### src/rtl/canvas_write_ctrl.sv
// Sole writer of frame-buffer port A: arbitrates brush-stamp paint requests
// against a full-canvas clear sweep and emits one registered write per cycle.
module canvas_write_ctrl #(
  parameter int   H_RES        = 640,
  parameter int   V_RES        = 480,
  parameter int   ADDR_W       = 19,
  parameter logic CLEAR_COLOR  = 1'b0,
  parameter bit   CLEAR_ON_RST = 1'b1
) (
  input  logic              clk,
  input  logic              rst,
  input  logic              clear_req,
  input  logic              paint_valid,
  output logic              paint_ready,
  input  logic [9:0]        paint_x,
  input  logic [9:0]        paint_y,
  input  logic              paint_color,
  input  logic [1:0]        brush_r,
  output logic              we,
  output logic [ADDR_W-1:0] waddr,
  output logic              wdata,
  output logic              busy
);

  // state | meaning
  // IDLE  | waiting; accepts paint requests, launches pending/requested clears
  // STAMP | one brush candidate per cycle, dx fastest, dy slowest
  // CLEAR | linear sweep of every visible pixel with CLEAR_COLOR
  typedef enum logic [1:0] {IDLE, STAMP, CLEAR} state_t;

  localparam state_t              RST_STATE = CLEAR_ON_RST ? CLEAR : IDLE;
  localparam logic [9:0]          X_LAST    = 10'(H_RES - 1);
  localparam logic [9:0]          Y_LAST    = 10'(V_RES - 1);
  localparam logic signed [10:0]  PX_LIM    = 11'(H_RES);
  localparam logic signed [10:0]  PY_LIM    = 11'(V_RES);

  state_t             state, state_nxt;
  logic               clear_pend;
  logic [9:0]         cx, cy;
  logic signed [2:0]  dx, dy;
  logic [9:0]         lat_x, lat_y;
  logic               lat_color;
  logic [1:0]         lat_r;

  logic               accept, clear_go, stamp_last, clear_last;
  logic signed [2:0]  r_s, r_in;
  logic signed [10:0] px, py;
  logic               cand_we, cand_data;
  logic [ADDR_W-1:0]  cand_addr;

  assign paint_ready = (state == IDLE) && !clear_pend && !clear_req && !rst;
  assign accept      = paint_valid && paint_ready;
  assign clear_go    = clear_req || clear_pend;
  assign busy        = (state != IDLE) || clear_pend;

  assign r_s        = signed'({1'b0, lat_r});
  assign r_in       = signed'({1'b0, brush_r});
  assign stamp_last = (dx == r_s) && (dy == r_s);
  assign clear_last = (cx == X_LAST) && (cy == Y_LAST);

  assign px = signed'({1'b0, lat_x}) + signed'({{8{dx[2]}}, dx});
  assign py = signed'({1'b0, lat_y}) + signed'({{8{dy[2]}}, dy});

  always_ff @(posedge clk) begin
    if (rst) begin
      state      <= RST_STATE;
      clear_pend <= 1'b0;
      cx         <= '0;
      cy         <= '0;
      dx         <= '0;
      dy         <= '0;
      lat_x      <= '0;
      lat_y      <= '0;
      lat_color  <= 1'b0;
      lat_r      <= '0;
      we         <= 1'b0;
      waddr      <= '0;
      wdata      <= 1'b0;
    end else begin
      state <= state_nxt;
      we    <= cand_we;
      waddr <= cand_addr;
      wdata <= cand_data;
      case (state)
        IDLE: begin
          if (clear_go) begin
            cx         <= '0;
            cy         <= '0;
            clear_pend <= 1'b0;
          end else if (accept) begin
            lat_x     <= paint_x;
            lat_y     <= paint_y;
            lat_color <= paint_color;
            lat_r     <= brush_r;
            dx        <= -r_in;
            dy        <= -r_in;
          end
        end
        STAMP: begin
          // A clear arriving on the final stamp cycle hands straight over to the sweep
          if (stamp_last) begin
            if (clear_go) begin
              cx         <= '0;
              cy         <= '0;
              clear_pend <= 1'b0;
            end
          end else begin
            if (clear_req) clear_pend <= 1'b1;
            if (dx == r_s) begin
              dx <= -r_s;
              dy <= dy + 3'sd1;
            end else begin
              dx <= dx + 3'sd1;
            end
          end
        end
        CLEAR: begin
          if (cx == X_LAST) begin
            cx <= '0;
            cy <= (cy == Y_LAST) ? '0 : cy + 10'd1;
          end else begin
            cx <= cx + 10'd1;
          end
        end
        default: ;
      endcase
    end
  end

  always_comb begin
    state_nxt = state;
    case (state)
      IDLE: begin
        if (clear_go)    state_nxt = CLEAR;
        else if (accept) state_nxt = STAMP;
      end
      STAMP: begin
        if (stamp_last) state_nxt = clear_go ? CLEAR : IDLE;
      end
      CLEAR: begin
        if (clear_last) state_nxt = IDLE;
      end
      default: state_nxt = IDLE;
    endcase
  end

  always_comb begin
    cand_we   = 1'b0;
    cand_addr = '0;
    cand_data = 1'b0;
    case (state)
      STAMP: begin
        if (!px[10] && (px < PX_LIM) && !py[10] && (py < PY_LIM)) begin
          cand_we   = 1'b1;
          cand_addr = ADDR_W'({py[8:0], px[9:0]});
          cand_data = lat_color;
        end
      end
      CLEAR: begin
        cand_we   = 1'b1;
        cand_addr = ADDR_W'({cy[8:0], cx[9:0]});
        cand_data = CLEAR_COLOR;
      end
      default: ;
    endcase
  end

endmodule

### config.mk
export PLATFORM = ihp-sg13g2
export DESIGN_NAME = canvas_write_ctrl
export DESIGN_NICKNAME = d
export VERILOG_FILES = /design/src/rtl/canvas_write_ctrl.sv
export SDC_FILE = /design/constraint.sdc
export NUM_CORES = 1
export LEC_CHECK = 0
export BUFFER_PORTS_ARGS = -buffer_cell sg13g2_buf_2
export CORE_MARGIN = 25
export CORE_UTILIZATION = 54
export DETAILED_ROUTE_END_ITERATION = 7
export GPL_ROUTABILITY_DRIVEN = 0
export GPL_TIMING_DRIVEN = 0
export HOLD_SLACK_MARGIN = 0.12
export PLACE_DENSITY_LB_ADDON = 0.05
export RECOVER_POWER = 100
export SLEW_MARGIN = 20
export SYNTH_ARGS = -nofsm -noshare
export SYNTH_HDL_FRONTEND = slang
export SYNTH_SLANG_ARGS = --single-unit
### constraint.sdc
create_clock -name clk -period 1.3 [get_ports clk]
set_input_delay 0.065 -clock clk [delete_from_list [all_inputs] [get_ports clk]]
set_output_delay 0.065 -clock clk [all_outputs]
set_load 0.01 [all_outputs]
==> impl_metrics.tcl, run 1 <==
set metrics [dict create \
    grt.overflow.total 0 \
    clkSlewWorstSetupHoldPaths_ns 0.03 \
    drtAntennaViolNets 0 \
    powerDensity_mw_per_mm2 407.5 \
    max_clock_freq_ghz 0.6275 \
    clock_latency_ns 0.34 \
    drc_errors 0 \
    wirelength_metal2_mm 11.00 \
    ys_dominant_reg_cell "dfrbpq_1" \
    final-hold-violation-count 0 \
    rsz0062_at_grt "true" \
    peakVddDrop_v 0.01413 \
    crit_required_ns 1.50 \
    via_count 5099 \
    grt_pass1_wl_mm 31.76 \
    report.final.slew_viol_count 0 \
    first_iter_violations 624 \
    cts.htree.levels 4 \
    wl_metal3_mm 8.865 \
    design.die.area_mm2 0.03016 \
    drv_fanout 1 \
    postSynthAreaPerCell_um2 14.70 \
    core_mm2 0.01486 \
    path_buf_inv 4 \
    yosys_register_bits 73 \
    wl_metal4_mm 2.109 \
    violations "max-fanout violations, negative setup slack" \
    final.setup_skew_ns 0.01197 \
    slowest_stage "a221oi_1" \
    place_area_mm2 0.009455 \
    status "finished with violations" \
    place_hpwl_mm 14.19 \
    synth_top_area_frac 0.4330 \
    max_cap_viol_count 0 \
    ys_top_cells_by_area "dfrbpq_1 (43%), nand2_1 (7.1%), o21ai_1 (7.0%)" \
    die_h_um 173.7 \
    first_global_vias 4861 \
    slew_headroom 0.8992 \
    cts_buffers 17 \
    min_period_ns 1.594 \
    clockRootBuffer "buf_4" \
    viasPerCell 6.027 \
    path_class "reg2reg" \
    worstSetupEndpointType "flip-flop" \
    critPathLaunchType "flip-flop" \
    yosys.area.top_type "dfrbpq_1" \
    first_pass_iters 5 \
    postLayoutCoreUtil 0.7970 \
    antenna_found_initial 0 \
    wl_per_cell_um 26.01 \
    cp_cell_sequence "buf_8 -> nand3b_1 -> nor4_2 -> a21oi_2 -> a221oi_1 -> nand2b_2 -> buf_8 -> buf_16 -> buf_16 -> o21ai_1" \
    nNetsFinal 868 \
    worstPathArrival_ns 1.79 \
    finalSetupTns_ns -6.713 \
    netlist_instances 562 \
    leakage_nw 291.9 \
    placed_cells 708 \
    tightest_slew_ns 0.2527 \
    fin_ws_ns -0.2937 \
    gr-usage-all-layers 0.09009 \
    design_area_mm2 0.01185 \
    tritoncts "built" \
    clock_sinks 73 \
    setup_viol 55 \
    portBuffers 48 \
    ioPinCount 50 \
    tapCellCount 0 \
    syn_to_final_growth_pct 43.43 \
    hp-class "in2reg" \
    drt-total-wl_mm 22.01 \
    grt_max_degree 17 \
    start_util 0.5557 \
    cp_slowest_stage_delay_ns 0.24 \
    cp_max_fo 8 \
    ys_seq_area_frac 0.4330 \
    ys_warn_count 1 \
    synthDistinctLibCells 35 \
    rows 32 \
    fin_cells 846 \
    cts_buffer_depth 2 \
    path_delay_family "simple AND/OR/NAND/NOR gates" \
    layout-drive-gt1-share 0.2069 \
    fin_crit_sh 1.226 \
    syn_area_mm2 0.008259 \
    antennaDiodeCount 0 \
    die_x_um 173.7 \
]
final cells by class:
cell class,count,area (um2)
clock inverter,7,38.10
buffer,37,620.5
tie,73,529.8
inverter,22,119.8
clock buffer,17,391.9
multi-input combinational,412,4215
sequential,73,3611
timing repair buffer,205,2321
fill,583,3017
what timing repair did:
action / CTS / global route
cloned: 0 / 0
hold endpoints to repair: 29 / 0
hold buffers: 25 / 0
resized for setup: 99 / 74
pin swaps: 49 / 48
setup buffers: 74 / 46
endpoints found under the setup margin: 72 / 72
cells in the final DEF, fill, tap and decap left out, types with 3 or more instances in the layout:
| cell type | instances |
|---|---|
| nand2_2 | 13 |
| and3_1 | 3 |
| nand2_1 | 68 |
| nor2b_1 | 3 |
| a21oi_1 | 31 |
| inv_1 | 29 |
| buf_2 | 48 |
| nor4_2 | 7 |
| dlygate4sd3_1 | 25 |
| nand3_1 | 27 |
| xnor2_1 | 16 |
| nand2b_1 | 13 |
| o21ai_1 | 64 |
| and2_1 | 6 |
| dfrbpq_1 | 54 |
| tiehi | 73 |
| nand4_1 | 13 |
| a221oi_1 | 4 |
| or4_1 | 5 |
| a21oi_2 | 12 |
| buf_16 | 11 |
| nor3_2 | 6 |
| xor2_1 | 12 |
| dfrbpq_2 | 19 |
| buf_4 | 7 |
| buf_1 | 127 |
| or2_1 | 11 |
| or3_1 | 8 |
| a21o_1 | 11 |
| nor2_1 | 24 |
| mux2_1 | 5 |
| nor2_2 | 6 |
| nand3b_1 | 4 |
| a22oi_1 | 6 |
| nor4_1 | 7 |
| buf_8 | 41 |
| nor3_1 | 21 |
through the flow:
step / power (mW) / hold slack [ns] / worst slack (ns)
finish: 4.828 / 0.1713 / -0.2937
floorplan: 3.147 / 0.1606 / -0.1055
detailed placement: 3.204 / 0.2289 / -0.7124
global placement: 3.196 / 0.2248 / -0.3008
global route: 4.955 / 0.2026 / -0.3902
CTS: 4.828 / 0.1396 / -0.2739
power breakdown:
part / switching, mW / internal (mW) / total, mW
clock: 0.649 / 0.944 / 1.59
combinational: 0.0946 / 0.0862 / 0.181
sequential: 0.00612 / 3.05 / 3.05
total: 0.749 / 4.08 / 4.83
synth_stat cells, types with 10 or more instances:
library cell and instances:
buf_1 30, nand2_1 81, xor2_1 12, nor2_1 28
nand3_1 27, xnor2_1 16, nand2b_1 14, buf_2 10
or2_1 12, o21ai_1 64, inv_1 22, nand4_1 13
nor4_1 12, a21o_1 11, a21oi_1 42, dfrbpq_1 73
nor3_1 26
worst paths after layout:
path | start | end | slack [ns] | cells after the start
max reg2reg | dy[2] | waddr[2] | -0.29 | 10
min | rst | dy[0] | 0.17 | 3
min reg2reg | lat_color | lat_color | 0.32 | 2
max | dy[2] | waddr[2] | -0.29 | 10
state kept, by name (all words and copies together) (netlist names), 2 cells and up:
name and flops:
waddr 19, cx 10, cy 10, lat_x 10
lat_y 10, dx 3, dy 3, lat_r 2
state 2
worst min-delay path, cell delays in order:
cell	delay, ns
buf_1	0.18
buf_1	0.14
o21ai_1	0.08
routing by layer:
layer | GRT usage | part of all wire
Metal3 | 0.1316 | 0.40
Metal4 | 0.006546 | 0.096
Metal5 | 0 | 0.0013
Metal2 | 0.2345 | 0.50
kinds of logic (layout without fill, tap and decap cells):
family / Yosys count / count (layout) / share of synthesized area
buffers and inverters: 76 / 288 / 0.08304
other: 1 / 73 / 0.0008788
multiplexers: 5 / 5 / 0.01098
AO/OA/AOI/OAI: 128 / 128 / 0.1500
AND/OR/NAND/NOR: 251 / 251 / 0.2729
flip-flops: 73 / 73 / 0.4330
XOR/XNOR: 28 / 28 / 0.04921
Power figures use the tool's default switching activity.
==> inputs of run 2 (changes only) <==
--- a/config.mk
+++ b/config.mk
@@ -7,7 +7,7 @@
 export LEC_CHECK = 0
 export BUFFER_PORTS_ARGS = -buffer_cell sg13g2_buf_2
 export CORE_MARGIN = 25
-export CORE_UTILIZATION = 54
+export CORE_UTILIZATION = 32
 export DETAILED_ROUTE_END_ITERATION = 7
 export GPL_ROUTABILITY_DRIVEN = 0
 export GPL_TIMING_DRIVEN = 0
==> run 2 against run 1 <==
Critical endpoint is now waddr[15]; the flow still finishes with violations (max-fanout violations, negative setup slack); sequential share of layout area down 0.44 points; clock power rose by 67%; final cell count is 0.24% higher; total power grew 22%; core utilization down 32 points; clock-buffer cell count unchanged.
==> impl_metrics.tcl, run 2 (same netlist as run 1, synthesis figures left out) <==
set metrics [dict create \
    status "finished with violations" \
    violations "max-fanout violations, negative setup slack" \
    fin_crit_sh 1.191 \
    drv_fanout 1 \
    ioPinCount 50 \
    seqCellArea_mm2 0.003609 \
    worstSetupEndpointType "flip-flop" \
    drc_errors 0 \
    cts_buffers 17 \
    largest-register "waddr" \
    die_x_um 210.7 \
    core_mm2 0.02538 \
    die_h_um 210.7 \
    powerDensity_mw_per_mm2 490.0 \
    via_count 4716 \
    postLayoutCoreUtil 0.4735 \
    peakVddDrop_v 0.03100 \
    worstPathArrival_ns 1.71 \
    cts.htree.levels 4 \
    final_cell_mix "buf_1 (130), tiehi (73), nand2_1 (72)" \
    finalSetupTns_ns -6.602 \
    drtAntennaViolNets 0 \
    final_common_cell "buf_1" \
    cp_max_fo 8 \
    portBuffers 48 \
    start_util 0.3255 \
    nNetsFinal 870 \
    final-hold-violation-count 0 \
    tightest_slew_ns 0.2725 \
    crit_required_ns 1.46 \
    viasPerCell 5.561 \
    tritoncts "built" \
    setup_viol 46 \
    multi_input_area_mm2 0.004244 \
    grt_max_degree 17 \
    place_hpwl_mm 15.82 \
    fin_ws_ns -0.2481 \
    report.final.slew_viol_count 0 \
    tapCellCount 0 \
    hp-class "in2reg" \
    critPathLaunchType "flip-flop" \
    gr-usage-all-layers 0.06452 \
    final.fill_count 1592 \
    first_iter_violations 220 \
    max_cap_viol_count 0 \
    min_period_ns 1.548 \
    grt_pass1_wl_mm 32.36 \
    slew_headroom 0.8913 \
    cts_buffer_depth 2 \
    design.die.area_mm2 0.04438 \
    final.setup_skew_ns 0.007567 \
    antennaDiodeCount 0 \
    clockRootBuffer "buf_8" \
    rows 42 \
    largest_reg_flops 19 \
    leakage_nw 900.0 \
    max_clock_freq_ghz 0.6459 \
    drt-total-wl_mm 21.57 \
    syn_to_final_growth_pct 45.48 \
    path_class "reg2reg" \
    grt.overflow.total 0 \
    rsz0062_at_grt "true" \
    first_pass_iters 4 \
    clock_sinks 73 \
    first_global_vias 4815 \
    total_power_mw 5.888 \
    layout-drive-gt1-share 0.2099 \
    antenna_found_initial 0 \
    clkSlewWorstSetupHoldPaths_ns 0.03 \
    wl_per_cell_um 25.44 \
    clock_latency_ns 0.30 \
]
## run 2: area by class of cell
type                       instances  area share
multi-input combinational        412      0.3532
sequential                        73      0.3004
timing repair buffer             209      0.1859
clock buffer                      17     0.06237
tie                               73     0.04410
buffer                            35     0.04092
inverter                          22    0.009967
clock inverter                     7    0.003171
## run 2: report_power, final
| group | switching [mW] | internal (mW) |
|---|---|---|
| Combinational | 0.0913 | 0.0882 |
| Clock | 0.793 | 1.86 |
| Sequential | 0.00573 | 3.05 |
| Total | 0.890 | 5.00 |
## run 2: per-layer routing
layer,track usage,share of wire,wire length (um),up-vias
Metal1,-,-,-,2484
Metal2,0.1536,0.52,11180,2117
Metal3,0.1083,0.45,9752,111
Metal4,0.0008838,0.029,630,4
Metal5,0,0.00042,9,-
## run 2: critical path: stages, from the launching register on
cell	delay [ns]
dfrbpq_2	0.20
buf_1	0.09
or4_1	0.31
nor3_2	0.17
a221oi_1	0.15
nand2b_1	0.14
buf_8	0.11
buf_16	0.07
buf_16	0.07
o21ai_1	0.10
## run 2: path summary, 6_finish.rpt
| path | end | cells past startpoint | slack (ns) | from |
|---|---|---|---|---|
| max reg2reg | waddr[15] | 9 | -0.25 | lat_x[4] |
| max | waddr[15] | 9 | -0.25 | lat_x[4] |
| min reg2reg | lat_x[3] | 2 | 0.31 | lat_x[3] |
| min | clear_pend | 3 | 0.17 | rst |
## run 2: what timing repair did
| item | CTS | global route |
|---|---|---|
| hold buffers | 25 | 0 |
| endpoints found under the setup margin | 72 | 68 |
| pin swaps | 60 | 43 |
| setup buffers | 80 | 41 |
| resized for setup | 101 | 65 |
| endpoints found under the hold margin | 27 | 0 |
## run 2: through the flow
step / instances / hold WS (ns) / instance area [um2] / setup WS, ns
after global placement: 682 / 0.2249 / 9266 / -0.3785
after detailed placement: 708 / 0.2289 / 9455 / -0.7111
final: 848 / 0.1722 / 12020 / -0.2481
after global routing: 848 / 0.1876 / 12020 / -0.3519
after CTS: 821 / 0.1783 / 11730 / -0.2061
after floorplan: 634 / 0.1606 / 8831 / -0.1055
==> inputs of run 3 (changes only) <==
==> constraint.sdc (replaced) <==
create_clock -name clk -period 1.4 [get_ports clk]
set_input_delay 0.07 -clock clk [delete_from_list [all_inputs] [get_ports clk]]
set_output_delay 0.07 -clock clk [all_outputs]
set_load 0.01 [all_outputs]
==> run 3 against run 2 <==
The run still ends with max-fanout violations, negative setup slack unresolved; combinational power fell by 10%; core utilization fell by 0.75 points; worst hold slack got worse by 0.015 ns; die area did not move; non-clock buffer count fell by 32; clock skew rose by 0.0069 ns; total power fell by 7.1%; critical path type unchanged; critical endpoint is now we; highest routed layer unchanged.
==> impl_metrics.tcl, run 3 (same netlist as run 1, synthesis figures left out) <==
set metrics [dict create \
    start_util 0.3255 \
    design_area_mm2 0.01182 \
    total_power_mw 5.470 \
    layout-drive-gt1-share 0.1814 \
    nNetsFinal 838 \
    max_cap_viol_count 0 \
    fin_crit_sh 1.164 \
    portBuffers 48 \
    design.die.area_mm2 0.04438 \
    wl_per_cell_um 25.89 \
    crit_required_ns 1.56 \
    slew_headroom 0.8927 \
    drc_errors 0 \
    largest_reg_flops 19 \
    largest-register "waddr" \
    final.setup_skew_ns 0.01448 \
    path_class "reg2reg" \
    worstSetupEndpointType "flip-flop" \
    tritoncts "built" \
    postLayoutCoreUtil 0.4660 \
    antenna_found_initial 0 \
    rsz0062_at_grt "true" \
    setup_viol 58 \
    report.final.slew_viol_count 0 \
    grt_max_degree 17 \
    violations "max-fanout violations, negative setup slack" \
    peakVddDrop_v 0.006684 \
    critPathLaunchType "flip-flop" \
    gr-usage-all-layers 0.06283 \
    first_global_vias 4621 \
    die_h_um 210.7 \
    final_common_cell "buf_1" \
    max_clock_freq_ghz 0.6136 \
    drtAntennaViolNets 0 \
    grt_pass1_wl_mm 31.32 \
    core_mm2 0.02538 \
    pre_cts_slack_ns -0.7631 \
    wl_metal4_um 579 \
    via_count 4588 \
    wirelength_metal2_mm 10.88 \
    die_x_um 210.7 \
    clock_latency_ns 0.30 \
    fin_ws_ns -0.2298 \
    wl_metal3_mm 9.663 \
    clock_sinks 73 \
    timing.hold.ws_ns 0.1568 \
    cp_max_fo 8 \
    cts_buffer_depth 2 \
    cts.htree.levels 4 \
    leakage_nw 914.2 \
    antennaDiodeCount 0 \
    viasPerCell 5.623 \
    worstPathArrival_ns 1.79 \
    tapCellCount 0 \
    clkSlewWorstSetupHoldPaths_ns 0.03 \
    cts_buffers 17 \
    first_pass_iters 4 \
    status "finished with violations" \
    first_iter_violations 258 \
    final_cell_mix "buf_1 (96), nand2_1 (77), tiehi (73)" \
    tightest_slew_ns 0.2690 \
    place_area_mm2 0.009406 \
    clockRootBuffer "buf_8" \
    placed_cells 708 \
    drv_fanout 1 \
    final-hold-violation-count 0 \
    powerDensity_mw_per_mm2 462.6 \
    rows 42 \
    min_period_ns 1.630 \
    fin_cells 816 \
    ioPinCount 50 \
    drt-total-wl_mm 21.13 \
    top_layer_used "Metal5" \
    place_hpwl_mm 15.89 \
    hp-class "in2reg" \
    grt.overflow.total 0 \
    syn_to_final_growth_pct 43.17 \
    finalSetupTns_ns -6.294 \
]
[run 3: changes by cell type in the layout (fill, tap and decap cells not counted), sizes merged]
cell and change:
dlygate4sd3 -1, buf -31
[run 3: worst max-delay path: stages (launching register included)]
cell and delay (ns):
dfrbpq_1 0.18, buf_8 0.08, buf_16 0.06, a22oi_1 0.05
buf_2 0.10, buf_2 0.08, nor4_2 0.17, a21oi_2 0.07
a221oi_1 0.23, nand2b_1 0.13, buf_8 0.10, buf_16 0.07
buf_16 0.07, o21ai_1 0.11
[run 3: repair_timing]
action	4_1_cts	5_1_grt
setup buffers	40	31
hold buffers	24	0
endpoints found under the setup margin	71	60
resized for setup	83	51
endpoints found under the hold margin	26	0
pin swaps	43	34
[run 3: cell type report]
| cell class | count | area [um2] |
|---|---|---|
| Fill cell | 1594 | 13550 |
| Multi-Input combinational cell | 412 | 4162 |
| Sequential cell | 73 | 3578 |
| Timing Repair Buffer | 164 | 1998 |
| Clock buffer | 17 | 749.3 |
| Buffer | 48 | 649.6 |
| Tie cell | 73 | 529.8 |
| Inverter | 22 | 119.8 |
| Clock inverter | 7 | 38.10 |
[run 3: metal layers]
metal | track usage | vias up
Metal5 | 0 | -
Metal4 | 0.0004910 | 2
Metal3 | 0.1051 | 94
Metal2 | 0.1504 | 2070
Metal1 | - | 2422
[run 3: path summary, 6_finish.rpt]
path / start / end / slack, ns / cells after the start
max reg2reg: dy[1] / we / -0.23 / 13
max: dy[1] / we / -0.23 / 13
min: rst / cx[1] / 0.16 / 3
min reg2reg: lat_color / lat_color / 0.32 / 2
[run 3: report_power, final]
part,switching (mW),internal (mW),total [mW]
registers,0.00500,2.83,2.84
clock network,0.746,1.72,2.47
logic,0.0835,0.0788,0.162
